File: config.mk
export PLATFORM = ihp-sg13g2
export DESIGN_NAME = uart_rx_fifo
export DESIGN_NICKNAME = d
export VERILOG_FILES = /design/src/rtl/uart_pkg.sv /design/src/rtl/sync_fifo.sv /design/src/rtl/uart_rx_fifo.sv
export SDC_FILE = /design/constraint.sdc
export NUM_CORES = 1
export LEC_CHECK = 0
export BUFFER_PORTS_ARGS = -buffer_cell sg13g2_buf_2
export CAP_MARGIN = 15
export CORE_ASPECT_RATIO = 1.1
export CORE_MARGIN = 20
export CORE_UTILIZATION = 45
export DETAILED_ROUTE_END_ITERATION = 12
export MAX_ROUTING_LAYER = Metal4
export PLACE_DENSITY = 0.71
export SETUP_SLACK_MARGIN = 0.05
export SKIP_CTS_REPAIR_TIMING = 1
export SYNTH_ARGS = -nofsm -noshare
export SYNTH_HDL_FRONTEND = slang
export SYNTH_SLANG_ARGS = --single-unit
File: constraint.sdc
create_clock -name CLK -period 3.85 [get_ports CLK]
set_input_delay 0.1925 -clock CLK [delete_from_list [all_inputs] [get_ports CLK]]
set_output_delay 0.1925 -clock CLK [all_outputs]
set_load 0.1 [all_outputs]
File: src/rtl/uart_pkg.sv
// Shared UART definitions: receiver FSM state encodings and default frame constants.
package uart_pkg;

  typedef enum logic [2:0] {IDLE, START, DATA, PARITY, STOP} uart_state_t;

  localparam int DEF_OVS    = 16;
  localparam int DEF_DATA_W = 8;

endpackage

File: src/rtl/sync_fifo.sv
// Show-ahead synchronous FIFO with registered head, flags and occupancy count.
// A write while full is accepted only when a pop happens in the same cycle.
module sync_fifo #(
  parameter int W     = 8,
  parameter int DEPTH = 8
) (
  input  logic                     CLK,
  input  logic                     reset,
  input  logic                     push,
  input  logic [W-1:0]             wdata,
  input  logic                     pop,
  output logic [W-1:0]             rdata,
  output logic                     empty,
  output logic                     full,
  output logic [$clog2(DEPTH):0]   count
);

  localparam int AW = $clog2(DEPTH);
  localparam int CW = AW + 1;

  logic [W-1:0]  mem_q [DEPTH];
  logic [W-1:0]  mem_d [DEPTH];
  logic [AW-1:0] wr_ptr_q, wr_ptr_d, rd_ptr_q, rd_ptr_d;
  logic [CW-1:0] count_q, count_d;
  logic [W-1:0]  rdata_q, rdata_d;
  logic          empty_q, empty_d, full_q, full_d;
  logic          pop_ok, wr_ok;

  always_comb begin
    pop_ok   = pop && !empty_q;
    wr_ok    = push && (!full_q || pop_ok);
    mem_d    = mem_q;
    wr_ptr_d = wr_ptr_q;
    rd_ptr_d = rd_ptr_q;
    count_d  = count_q;
    if (wr_ok) begin
      mem_d[wr_ptr_q] = wdata;
      wr_ptr_d        = wr_ptr_q + 1'b1;
    end
    if (pop_ok) rd_ptr_d = rd_ptr_q + 1'b1;
    if (wr_ok && !pop_ok) count_d = count_q + 1'b1;
    else if (!wr_ok && pop_ok) count_d = count_q - 1'b1;
    // Head is looked up from next-state memory so rdata stays a plain flop.
    rdata_d = mem_d[rd_ptr_d];
    empty_d = (count_d == '0);
    full_d  = (count_d == CW'(DEPTH));
  end

  always_ff @(posedge CLK or negedge reset) begin
    if (!reset) begin
      for (int i = 0; i < DEPTH; i++) mem_q[i] <= '0;
      wr_ptr_q <= '0;
      rd_ptr_q <= '0;
      count_q  <= '0;
      rdata_q  <= '0;
      empty_q  <= 1'b1;
      full_q   <= 1'b0;
    end else begin
      mem_q    <= mem_d;
      wr_ptr_q <= wr_ptr_d;
      rd_ptr_q <= rd_ptr_d;
      count_q  <= count_d;
      rdata_q  <= rdata_d;
      empty_q  <= empty_d;
      full_q   <= full_d;
    end
  end

  assign rdata = rdata_q;
  assign empty = empty_q;
  assign full  = full_q;
  assign count = count_q;

endmodule

File: src/rtl/uart_rx_fifo.sv
// Oversampled UART receiver feeding a show-ahead RX FIFO, with false-start, framing and overrun detection.
// Optional parity check enabled by defining UART_PARITY_EN.
module uart_rx_fifo
  import uart_pkg::*;
#(
  parameter int DATA_W        = DEF_DATA_W,
  parameter int OVS           = DEF_OVS,
  parameter int CLKS_PER_TICK = 4,
  parameter int FIFO_DEPTH    = 8,
  parameter int PARITY_ODD    = 0
) (
  input  logic                          CLK,
  input  logic                          reset,
  input  logic                          rx_enable,
  input  logic                          rx_in,
  input  logic                          uld_rx_data,
  output logic [DATA_W-1:0]             rx_data,
  output logic                          rx_empty,
  output logic                          rx_full,
  output logic [$clog2(FIFO_DEPTH):0]   rx_count,
  output logic                          rx_overrun,
  output logic                          frame_err,
  output logic                          parity_err
);

  localparam int TW = (CLKS_PER_TICK > 1) ? $clog2(CLKS_PER_TICK) : 1;
  localparam int OW = $clog2(OVS);
  localparam int BW = $clog2(DATA_W);

  uart_state_t       state_q, state_d;
  logic              rx_s1_q, rx_s2_q;
  logic [TW-1:0]     tick_cnt_q, tick_cnt_d;
  logic              tick, ovs_end;
  logic [OW-1:0]     ovs_cnt_q, ovs_cnt_d;
  logic [BW-1:0]     bit_cnt_q, bit_cnt_d;
  logic [DATA_W-1:0] shift_q, shift_d;
  logic              par_bad_q, par_bad_d;
  logic              push_q, push_d;
  logic              frame_err_q, frame_err_d;
  logic              overrun_q, overrun_d;
`ifdef UART_PARITY_EN
  logic              parity_err_q, parity_err_d;
`endif

  always_comb begin
    tick       = 1'b0;
    tick_cnt_d = '0;
    if (rx_enable) begin
      if (tick_cnt_q == TW'(CLKS_PER_TICK - 1)) tick = 1'b1;
      else tick_cnt_d = tick_cnt_q + 1'b1;
    end
  end

  always_comb begin
    state_d     = state_q;
    ovs_cnt_d   = ovs_cnt_q;
    bit_cnt_d   = bit_cnt_q;
    shift_d     = shift_q;
    par_bad_d   = par_bad_q;
    push_d      = 1'b0;
    frame_err_d = 1'b0;
`ifdef UART_PARITY_EN
    parity_err_d = 1'b0;
`endif
    ovs_end = tick && (ovs_cnt_q == OW'(OVS - 1));
    if (tick) ovs_cnt_d = ovs_cnt_q + 1'b1;
    case (state_q)
      IDLE: begin
        ovs_cnt_d = '0;
        bit_cnt_d = '0;
        par_bad_d = 1'b0;
        if (!rx_s2_q) state_d = START;
      end
      START: begin
        // Mid-bit recheck rejects glitches shorter than half a bit.
        if (tick && (ovs_cnt_q == OW'(OVS / 2 - 1))) begin
          ovs_cnt_d = '0;
          state_d   = rx_s2_q ? IDLE : DATA;
        end
      end
      DATA: begin
        if (ovs_end) begin
          ovs_cnt_d = '0;
          shift_d   = {rx_s2_q, shift_q[DATA_W-1:1]};
          bit_cnt_d = bit_cnt_q + 1'b1;
          if (bit_cnt_q == BW'(DATA_W - 1)) begin
`ifdef UART_PARITY_EN
            state_d = PARITY;
`else
            state_d = STOP;
`endif
          end
        end
      end
`ifdef UART_PARITY_EN
      PARITY: begin
        if (ovs_end) begin
          ovs_cnt_d = '0;
          state_d   = STOP;
          if (rx_s2_q != ((^shift_q) ^ PARITY_ODD[0])) begin
            par_bad_d    = 1'b1;
            parity_err_d = 1'b1;
          end
        end
      end
`endif
      STOP: begin
        if (ovs_end) begin
          state_d = IDLE;
          if (rx_s2_q) push_d = !par_bad_q;
          else frame_err_d = 1'b1;
        end
      end
      default: state_d = IDLE;
    endcase
    if (!rx_enable) begin
      state_d     = IDLE;
      push_d      = 1'b0;
      frame_err_d = 1'b0;
`ifdef UART_PARITY_EN
      parity_err_d = 1'b0;
`endif
    end
    // Overrun is sticky until the receiver is disabled.
    overrun_d = rx_enable && (overrun_q ||
                (push_q && rx_full && !(uld_rx_data && !rx_empty)));
  end

  always_ff @(posedge CLK or negedge reset) begin
    if (!reset) begin
      state_q     <= IDLE;
      rx_s1_q     <= 1'b1;
      rx_s2_q     <= 1'b1;
      tick_cnt_q  <= '0;
      ovs_cnt_q   <= '0;
      bit_cnt_q   <= '0;
      shift_q     <= '0;
      par_bad_q   <= 1'b0;
      push_q      <= 1'b0;
      frame_err_q <= 1'b0;
      overrun_q   <= 1'b0;
`ifdef UART_PARITY_EN
      parity_err_q <= 1'b0;
`endif
    end else begin
      state_q     <= state_d;
      rx_s1_q     <= rx_in;
      rx_s2_q     <= rx_s1_q;
      tick_cnt_q  <= tick_cnt_d;
      ovs_cnt_q   <= ovs_cnt_d;
      bit_cnt_q   <= bit_cnt_d;
      shift_q     <= shift_d;
      par_bad_q   <= par_bad_d;
      push_q      <= push_d;
      frame_err_q <= frame_err_d;
      overrun_q   <= overrun_d;
`ifdef UART_PARITY_EN
      parity_err_q <= parity_err_d;
`endif
    end
  end

  sync_fifo #(.W(DATA_W), .DEPTH(FIFO_DEPTH)) u_fifo (
    .CLK   (CLK),
    .reset (reset),
    .push  (push_q),
    .wdata (shift_q),
    .pop   (uld_rx_data),
    .rdata (rx_data),
    .empty (rx_empty),
    .full  (rx_full),
    .count (rx_count)
  );

  assign rx_overrun = overrun_q;
  assign frame_err  = frame_err_q;
`ifdef UART_PARITY_EN
  assign parity_err = parity_err_q;
`else
  assign parity_err = 1'b0;
`endif

endmodule

-- Yosys cells after proc, flatten, opt, wreduce, memory -nomap -nowiden
Cells that the tools add are included.
- bits in registers: 109
- bits of input ports: 5
- output and inout port bits: 17
- word-level logic and storage cells: 108
- add/sub/neg operators: 7
- magnitude comparators: 3
- equal/unequal tests: 14
- muxes and demuxes: 36
- bitwise gates (word level): 2
- reductions and logical operators: 22
- operator list (cell ; count):
    $bwmux W64 ; 1
    $mux W64 ; 1
    $bmux W8 S3 ; 1
    $demux W8 S3 ; 1
    $mux W3 ; 8
    $mux W8 ; 3
    $mux W4 ; 5
    $ne A3 B3 Y1 const B ; 5
    $pmux W3 S4 ; 1
    $pmux W4 S3 ; 1
    $logic_and A1 B1 Y1 ; 10
    $mux W1 ; 10
    $add A3 B1 Y3 const B ; 3
    $add A4 B1 Y4 const B ; 2
    $eq A4 B4 Y1 const B ; 2
    $ge A4 B4 Y1 const B ; 2
    $not A3 Y4 ; 2
    $eq A3 B3 Y1 const B ; 2
    $mux W2 ; 3
    $pmux W3 S2 ; 1
    $reduce_and A5 Y1 ; 1
    $eq A4 B3 Y1 const B ; 1
    $logic_not A1 Y1 ; 4
    $logic_not A4 Y1 ; 1
    other kinds (11) ; 13

-- Depth between registers and ports, before layout
Gate-level depths: netlist (run 1).
- word-level depth: 10
- mapped depth: 10
- depth with buffers taken out: 8

-- Hierarchy
A second synthesis (run 1) with hierarchy kept.
- cell total of the unflattened synthesis: 503
- area total of the unflattened synthesis: 9698.0 um^2
- by module, submodules not included (module ; instances ; cells an instance ; area each (um^2) ; sequential area each (um^2)):
    sync_fifo ; 1 ; 407 ; 7725.7 ; 4115.1
    uart_rx_fifo ; 1 ; 96 ; 1972.3 ; 1224.7

-- Least setup slack after synthesis (run 1)
OpenSTA, ideal clock, no wires.
- kind: register -> register
- from: register u_fifo.full_q, in the netlist u_fifo.full
- to: register u_fifo.rdata_q[4], in the netlist u_fifo.rdata[4]
- library setup time: 0.119 ns
- arrival: 1.468 ns
- required time: 3.731 ns
- setup slack: 2.263 ns
- cell stages (with the launch flop): 10
- path buffers: 3
- clock period less this slack: 1.587 ns
- cell sequence: dfrbpq_1 -> buf_1 -> a21oi_1 -> buf_2 -> nand2_1 -> buf_2 -> mux2_1 -> a221oi_1 -> a21oi_1 -> a21o_1
- RTL lines (item ; line ; text):
    start: declaration ; sync_fifo.sv:26 ; logic empty_q, empty_d, full_q, full_d;
    start signal: assignment ; sync_fifo.sv:65 ; full_q <= full_d;
    end signal: assignment ; sync_fifo.sv:63 ; rdata_q <= rdata_d;
    end: declaration ; sync_fifo.sv:25 ; logic [W-1:0] rdata_q, rdata_d;

==> impl_metrics.tcl, run 1 <==
set metrics [dict create \
    slew_violations 0 \
    grt.metal3_usage_pct 10.9 \
    n_antenna_cell 0 \
    use_metal2_pct 16.3 \
    fp.dieH_um 193 \
    clk_pin_slew_worst_paths_ns 0.03 \
    mostFrequentLayoutCells "dfrbpq_1 (109), mux2_1 (63), nand2_1 (43), o21ai_1 (42), buf_1 (41)" \
    peakVddDrop_mv 2.49 \
    grt_use_metal4_pct 0 \
    violations "max-fanout violations" \
    r2r_setup_slack_ns 1.87 \
    io_pins 22 \
    synth_ff_type "dfrbpq_1" \
    endpoint_kind "flip-flop" \
    nets 541 \
    ff2ff_path_depth 8 \
    synthCells 499 \
    fin_crit_ns 1.98 \
    hp-start "rx_in" \
    grt_pass1_vias 3978 \
    route.detailed.vias_per_inst 7.03 \
    holdPathEnd "rx_s1_q$_DFF_PN1_" \
    initial_core_util_pct 46.7 \
    yosysSeqAreaShare_pct 56.1 \
    io_buffers 20 \
    drc 0 \
    core_area_sq_mm 0.0204 \
    arrival_ns 2.15 \
    place_area_sq_mm 0.00962 \
    setup_viol 0 \
    post-route-cell-area_sq_mm 0.0104 \
    ys_ff_latch 109 \
    gp_congestion 0.612 \
    min_path_cells 2 \
    rows 39 \
    sw_frac_of_total_pct 13.4 \
    worstMarginPinSlew_ns 0.383 \
    overflow 0 \
    hp-class "primary input to flip-flop" \
    fmax_mhz 505 \
    grt_max_degree 17 \
    cp_max_fo 8 \
    n_fill_cell 1118 \
    multiInputGateArea_sq_mm 0.00369 \
    fin_tns_setup_ns 0 \
    vias 3776 \
    drv_fanout 1 \
    drtIter0Drc 230 \
    grt_busiest_layer "Metal2" \
    ys_types 32 \
    rsz0062_at_grt "no" \
    dp_cells 517 \
    synth_area_leaders "dfrbpq_1 (56%), mux2_1 (12%), o21ai_1 (4.0%)" \
    comb_power_share_pct 1.1 \
    fin_worst_skew_ns 0.00804 \
    numCtsBuffers 17 \
    grt_first_pass_wirelength_um 26000 \
    start_kind "flip-flop" \
    critPathRequiredTime_ns 4.03 \
    synthesis.area_sq_mm 0.00952 \
    hold_viol 0 \
    wl_per_cell_um 30.3 \
    clockBufferDepth 2 \
    hpwl_um 12200 \
    dieArea_sq_mm 0.0344 \
    cts_max_level 4 \
    routed_wirelength_um 16300 \
    cts_tree "done" \
    cap_violations 0 \
    drt-pass1-iter-count 4 \
    relSlewSlack_pct 84.7 \
    fin_crit_sh_pct 51.4 \
    leakage_nw 688 \
    area_growth_pct 9.05 \
    rr_startpoint "u_fifo.empty$_DFF_PN1_" \
    power_switching_w 0.000336 \
    internal_power_w 0.00216 \
    r2r-end "u_fifo.rdata[5]$_DFF_PN0_" \
    outcome "finished with violations" \
    antenna_found_initial 0 \
    clk_latency_ns 0.30 \
    power.share.clock_pct 37.5 \
    drive_gt1_share_pct 7.45 \
    final_antenna_net_count 0 \
    yosysWarnings 1 \
    global_route.usage.total_pct 9.22 \
    synth_top_area_share_pct 56.1 \
    power_density_mw_per_mm2 241 \
    finalWorstSetupSlack_ns 1.87 \
    synth_area_leader_cell "dfrbpq_1" \
    p_total_w 0.00250 \
    seqCellArea_sq_mm 0.00534 \
    mostFrequentLayoutCell "dfrbpq_1" \
    final_cells 537 \
    cts-root-buf "buf_8" \
    pre_cts_slack_ns 1.86 \
    cts.sinks 109 \
    syn_nets 504 \
    avgSynthCellArea_sq_um 19.1 \
    dieWidth_um 179 \
    p_seq_share_pct 61.4 \
    tap_cells 0 \
    path_class "flip-flop to flip-flop" \
]
==> registers in the layout (all words and copies together), names as in the netlist <==
signal           flops
rx_overrun           1
u_fifo.count         4
u_fifo.full          1
u_fifo.rdata         8
tick_cnt_q           2
state_q              3
push_q               1
u_fifo.mem_q        64
rx_s2_q              1
u_fifo.rd_ptr_q      3
u_fifo.wr_ptr_q      3
frame_err            1
ovs_cnt_q            4
shift_q              8
bit_cnt_q            3
u_fifo.empty         1
rx_s1_q              1
==> synth_stat cells, types with 9 or more instances <==
library cell  count
a21oi_1          23
a221oi_1         13
a22oi_1           9
and2_1           10
buf_1            26
buf_2            13
dfrbpq_1        109
inv_1            17
mux2_1           63
nand2_1          43
nand3_1           9
nor2_1           31
nor2b_1          11
nor3_1           15
o21ai_1          42
xnor2_1           9
xor2_1            9
==> worst max-delay path by stage <==
stage / start / end / slack [ns] / cells past startpoint
3_3_place_gp: uld_rx_data / u_fifo.rdata[0]$_DFF_PN0_ / 1.93 / 10
4_1_cts: u_fifo.empty$_DFF_PN1_ / u_fifo.rdata[5]$_DFF_PN0_ / 1.91 / 8
5_1_grt: u_fifo.empty$_DFF_PN1_ / u_fifo.rdata[2]$_DFF_PN0_ / 1.73 / 9
6_report: u_fifo.empty$_DFF_PN1_ / u_fifo.rdata[5]$_DFF_PN0_ / 1.87 / 8
3_5_place_dp: uld_rx_data / u_fifo.rdata[5]$_DFF_PN0_ / 1.86 / 9
2_1_floorplan: u_fifo.full$_DFF_PN0_ / u_fifo.rdata[4]$_DFF_PN0_ / 2.26 / 9
==> worst max-delay path: stages, from the launching register on <==
cell      delay [ns]
dfrbpq_1        0.21
nand2_1         0.20
a21oi_1         0.21
buf_1           0.23
nand2_1         0.39
mux2_1          0.22
nand2b_1        0.09
a221oi_1        0.22
o21ai_1         0.09
==> cell families after synthesis <==
kind of cell / count (synthesis) / share of synthesized area [%]
flip-flops: 109 / 56.1
multiplexers: 63 / 12.0
AO/OA/AOI/OAI: 95 / 10.3
buffers and inverters: 61 / 5.07
AND/OR/NAND/NOR: 152 / 13.7
other: 1 / 0.0762
XOR/XNOR: 18 / 2.74
==> metal layers <==
layer | part of all wire [%] | routed length, um | up-vias
Metal1 | - | - | 1888
Metal2 | 50 | 8180 | 1799
Metal3 | 46 | 7420 | 89
Metal4 | 4.2 | 692 | 0
Metal5 | 0 | 0 | -
==> power groups by stage <==
| stage | clock network (W) | logic (W) | registers, W |
|---|---|---|---|
| 2_1_floorplan | 0 | 0.00000858 | 0.00155 |
| 3_3_place_gp | 0 | 0.0000272 | 0.00155 |
| 3_5_place_dp | 0 | 0.0000280 | 0.00155 |
| 4_1_cts | 0.000950 | 0.0000284 | 0.00153 |
| 5_1_grt | 0.000983 | 0.0000311 | 0.00153 |
| 6_report | 0.000937 | 0.0000281 | 0.00154 |
==> metrics by stage <==
step | utilization [%] | hold WS (ns)
after global placement | 47.2 | 0.185
after detailed placement | 47.2 | 0.193
after CTS | 50.9 | -0.00400
final | 50.9 | 0.00673
after global routing | 50.9 | 0.00254
after floorplan | - | 0.184
==> layout make-up <==
cell class                 instances  share of cell area (%)
sequential                       109                    51.4
multi-input combinational        328                    35.5
clock buffer                      17                    7.22
timing repair buffer              61                    4.61
inverter                          18                   0.961
clock inverter                     3                   0.157
tie                                1                  0.0699
Note: power is estimated with default switching activity, not from simulation.
==> run 2, diff against run 1 <==
clock period = 2 ns   (was 3.85 ns; I/O delays follow)
==> impl_metrics.tcl, run 2 (synthesis results as in run 1) <==
set metrics [dict create \
    clockBufferDepth 2 \
    grt_first_pass_wirelength_um 26700 \
    drv_fanout 1 \
    worstMarginPinSlew_ns 0.380 \
    routed-wl-metal4_um 811 \
    fin_tns_setup_ns 0 \
    mostFrequentLayoutCells "dfrbpq_1 (109), mux2_1 (63), buf_1 (50), nand2_1 (43), o21ai_1 (42)" \
    routed_wirelength_um 16600 \
    power.share.clock_pct 37.5 \
    clk_latency_ns 0.30 \
    crit_chain "nand2_1 > a21oi_1 > nand2_1 > mux2_1 > o21ai_1 > nor2_1 > a21o_1" \
    n_antenna_cell 0 \
    endpoint_kind "flip-flop" \
    crit_top_cell "nand2_1" \
    power_density_mw_per_mm2 459 \
    grt_max_degree 17 \
    cpPeakStageDelay_ns 0.39 \
    slew_violations 0 \
    nets 554 \
    crit_start "u_fifo.empty$_DFF_PN1_" \
    fin_crit_sh_pct 83.5 \
    hp-class "primary input to flip-flop" \
    place_area_sq_mm 0.00971 \
    io_buffers 20 \
    mostFrequentLayoutCell "dfrbpq_1" \
    hold_viol 0 \
    power_switching_w 0.000653 \
    p_seq_share_pct 61.3 \
    cap_violations 0 \
    multiInputGateArea_sq_mm 0.00369 \
    seqCellArea_sq_mm 0.00534 \
    critPathTopFamily "simple AND/OR/NAND/NOR gates" \
    vias 3858 \
    sw_frac_of_total_pct 13.5 \
    clk_pin_slew_worst_paths_ns 0.03 \
    antenna_found_initial 0 \
    arrival_ns 1.85 \
    critPathRequiredTime_ns 2.18 \
    overflow 0 \
    drive_gt1_share_pct 7.82 \
    post-route-cell-area_sq_mm 0.0105 \
    fin_crit_ns 1.67 \
    dieWidth_um 179 \
    path_class "flip-flop to flip-flop" \
    numCtsBuffers 17 \
    comb_power_share_pct 1.2 \
    area_growth_pct 10.2 \
    n_fill_cell 1119 \
    rows 39 \
    outcome "finished with violations" \
    wirelength_metal2_um 8320 \
    largest_reg_flops 64 \
    start_kind "flip-flop" \
    final_antenna_net_count 0 \
    internal_power_w 0.00417 \
    cts-root-buf "buf_8" \
    relSlewSlack_pct 84.8 \
    drtIter0Drc 223 \
    grt_pass1_vias 4037 \
    wl_per_cell_um 30.2 \
    whs_ns 0.116 \
    leakage_nw 680 \
    rr_startpoint "u_fifo.empty$_DFF_PN1_" \
    wl_metal3_um 7460 \
    hp-start "rx_enable" \
    cp_max_fo 8 \
    gp_congestion 0.598 \
    fmax_mhz 599 \
    cts.sinks 109 \
    dieArea_sq_mm 0.0344 \
    initial_core_util_pct 46.7 \
    critPathBufInv 0 \
    cts_max_level 4 \
    global_route.usage.total_pct 9.39 \
    cts_tree "done" \
    drc 0 \
    io_pins 22 \
    fp.dieH_um 193 \
    route.detailed.vias_per_inst 7.01 \
    violations "max-fanout violations" \
    setup_viol 0 \
    peakVddDrop_mv 4.02 \
    drt-pass1-iter-count 4 \
    hpwl_um 12500 \
    tap_cells 0 \
    slowest_stage "nand2_1" \
    rsz0062_at_grt "no" \
    top_register "u_fifo.mem_q" \
    fin_worst_skew_ns 0.00535 \
    core_area_sq_mm 0.0204 \
]
## run 2: cell count changes in the layout (fill, tap and decap cells not counted)
| cell | previous run | this run |
|---|---|---|
| buf_1 | 41 | 50 |
| buf_2 | 20 | 23 |
| dlygate4sd3_1 | 0 | 1 |
## run 2: layer usage
metal	global-route usage, %	share of wire [%]
Metal4	0.0922	4.9
Metal2	17.0	50
Metal5	-	0
Metal3	10.7	45
## run 2: final timing paths
path | end | slack, ns | cells past startpoint
max | u_fifo.rdata[4]$_DFF_PN0_ | 0.33 | 7
min | state_q[2]$_DFFE_PN0P_ | 0.12 | 4
max reg2reg | u_fifo.rdata[4]$_DFF_PN0_ | 0.33 | 7
min reg2reg | rx_s2_q$_DFF_PN1_ | 0.19 | 0
max in group asynchronous | u_fifo.mem_q[51]$_DFF_PN0_ | 1.25 | 4
min in group asynchronous | u_fifo.mem_q[41]$_DFF_PN0_ | 0.18 | 2
## run 2: worst reg2reg max path: cells and delay by family (launching register included)
kind,cells,stage delay (ns)
mux,1,0.23
simple gates,3,0.70
flops,1,0.21
compound gates,3,0.41
## run 2: stage by stage
stage	instances	utilization, %	power (W)	setup WS (ns)
after global routing	550	51.5	0.00493	0.169
final	550	51.5	0.00482	0.329
after floorplan	499	-	0.00300	0.413
after CTS	549	51.4	0.00484	0.354
after detailed placement	529	47.6	0.00304	0.357
after global placement	529	47.6	0.00304	0.405
## run 2: power by group through the flow
stage	sequential (W)	clock, W	combinational, W
floorplan	0.00298	0	0.0000165
global placement	0.00298	0	0.0000549
detailed placement	0.00298	0	0.0000563
CTS	0.00295	0.00183	0.0000566
global route	0.00295	0.00191	0.0000624
finish	0.00296	0.00181	0.0000567
## run 2: cell type report
| cell class | instances | share of cell area [%] |
|---|---|---|
| multi-input cells | 328 | 35.2 |
| clock buffers | 17 | 7.14 |
| repair buffers | 74 | 5.60 |
| inverters | 18 | 0.951 |
| tie cells | 1 | 0.0692 |
| clock inverters | 3 | 0.156 |
| flip-flops and latches | 109 | 50.9 |
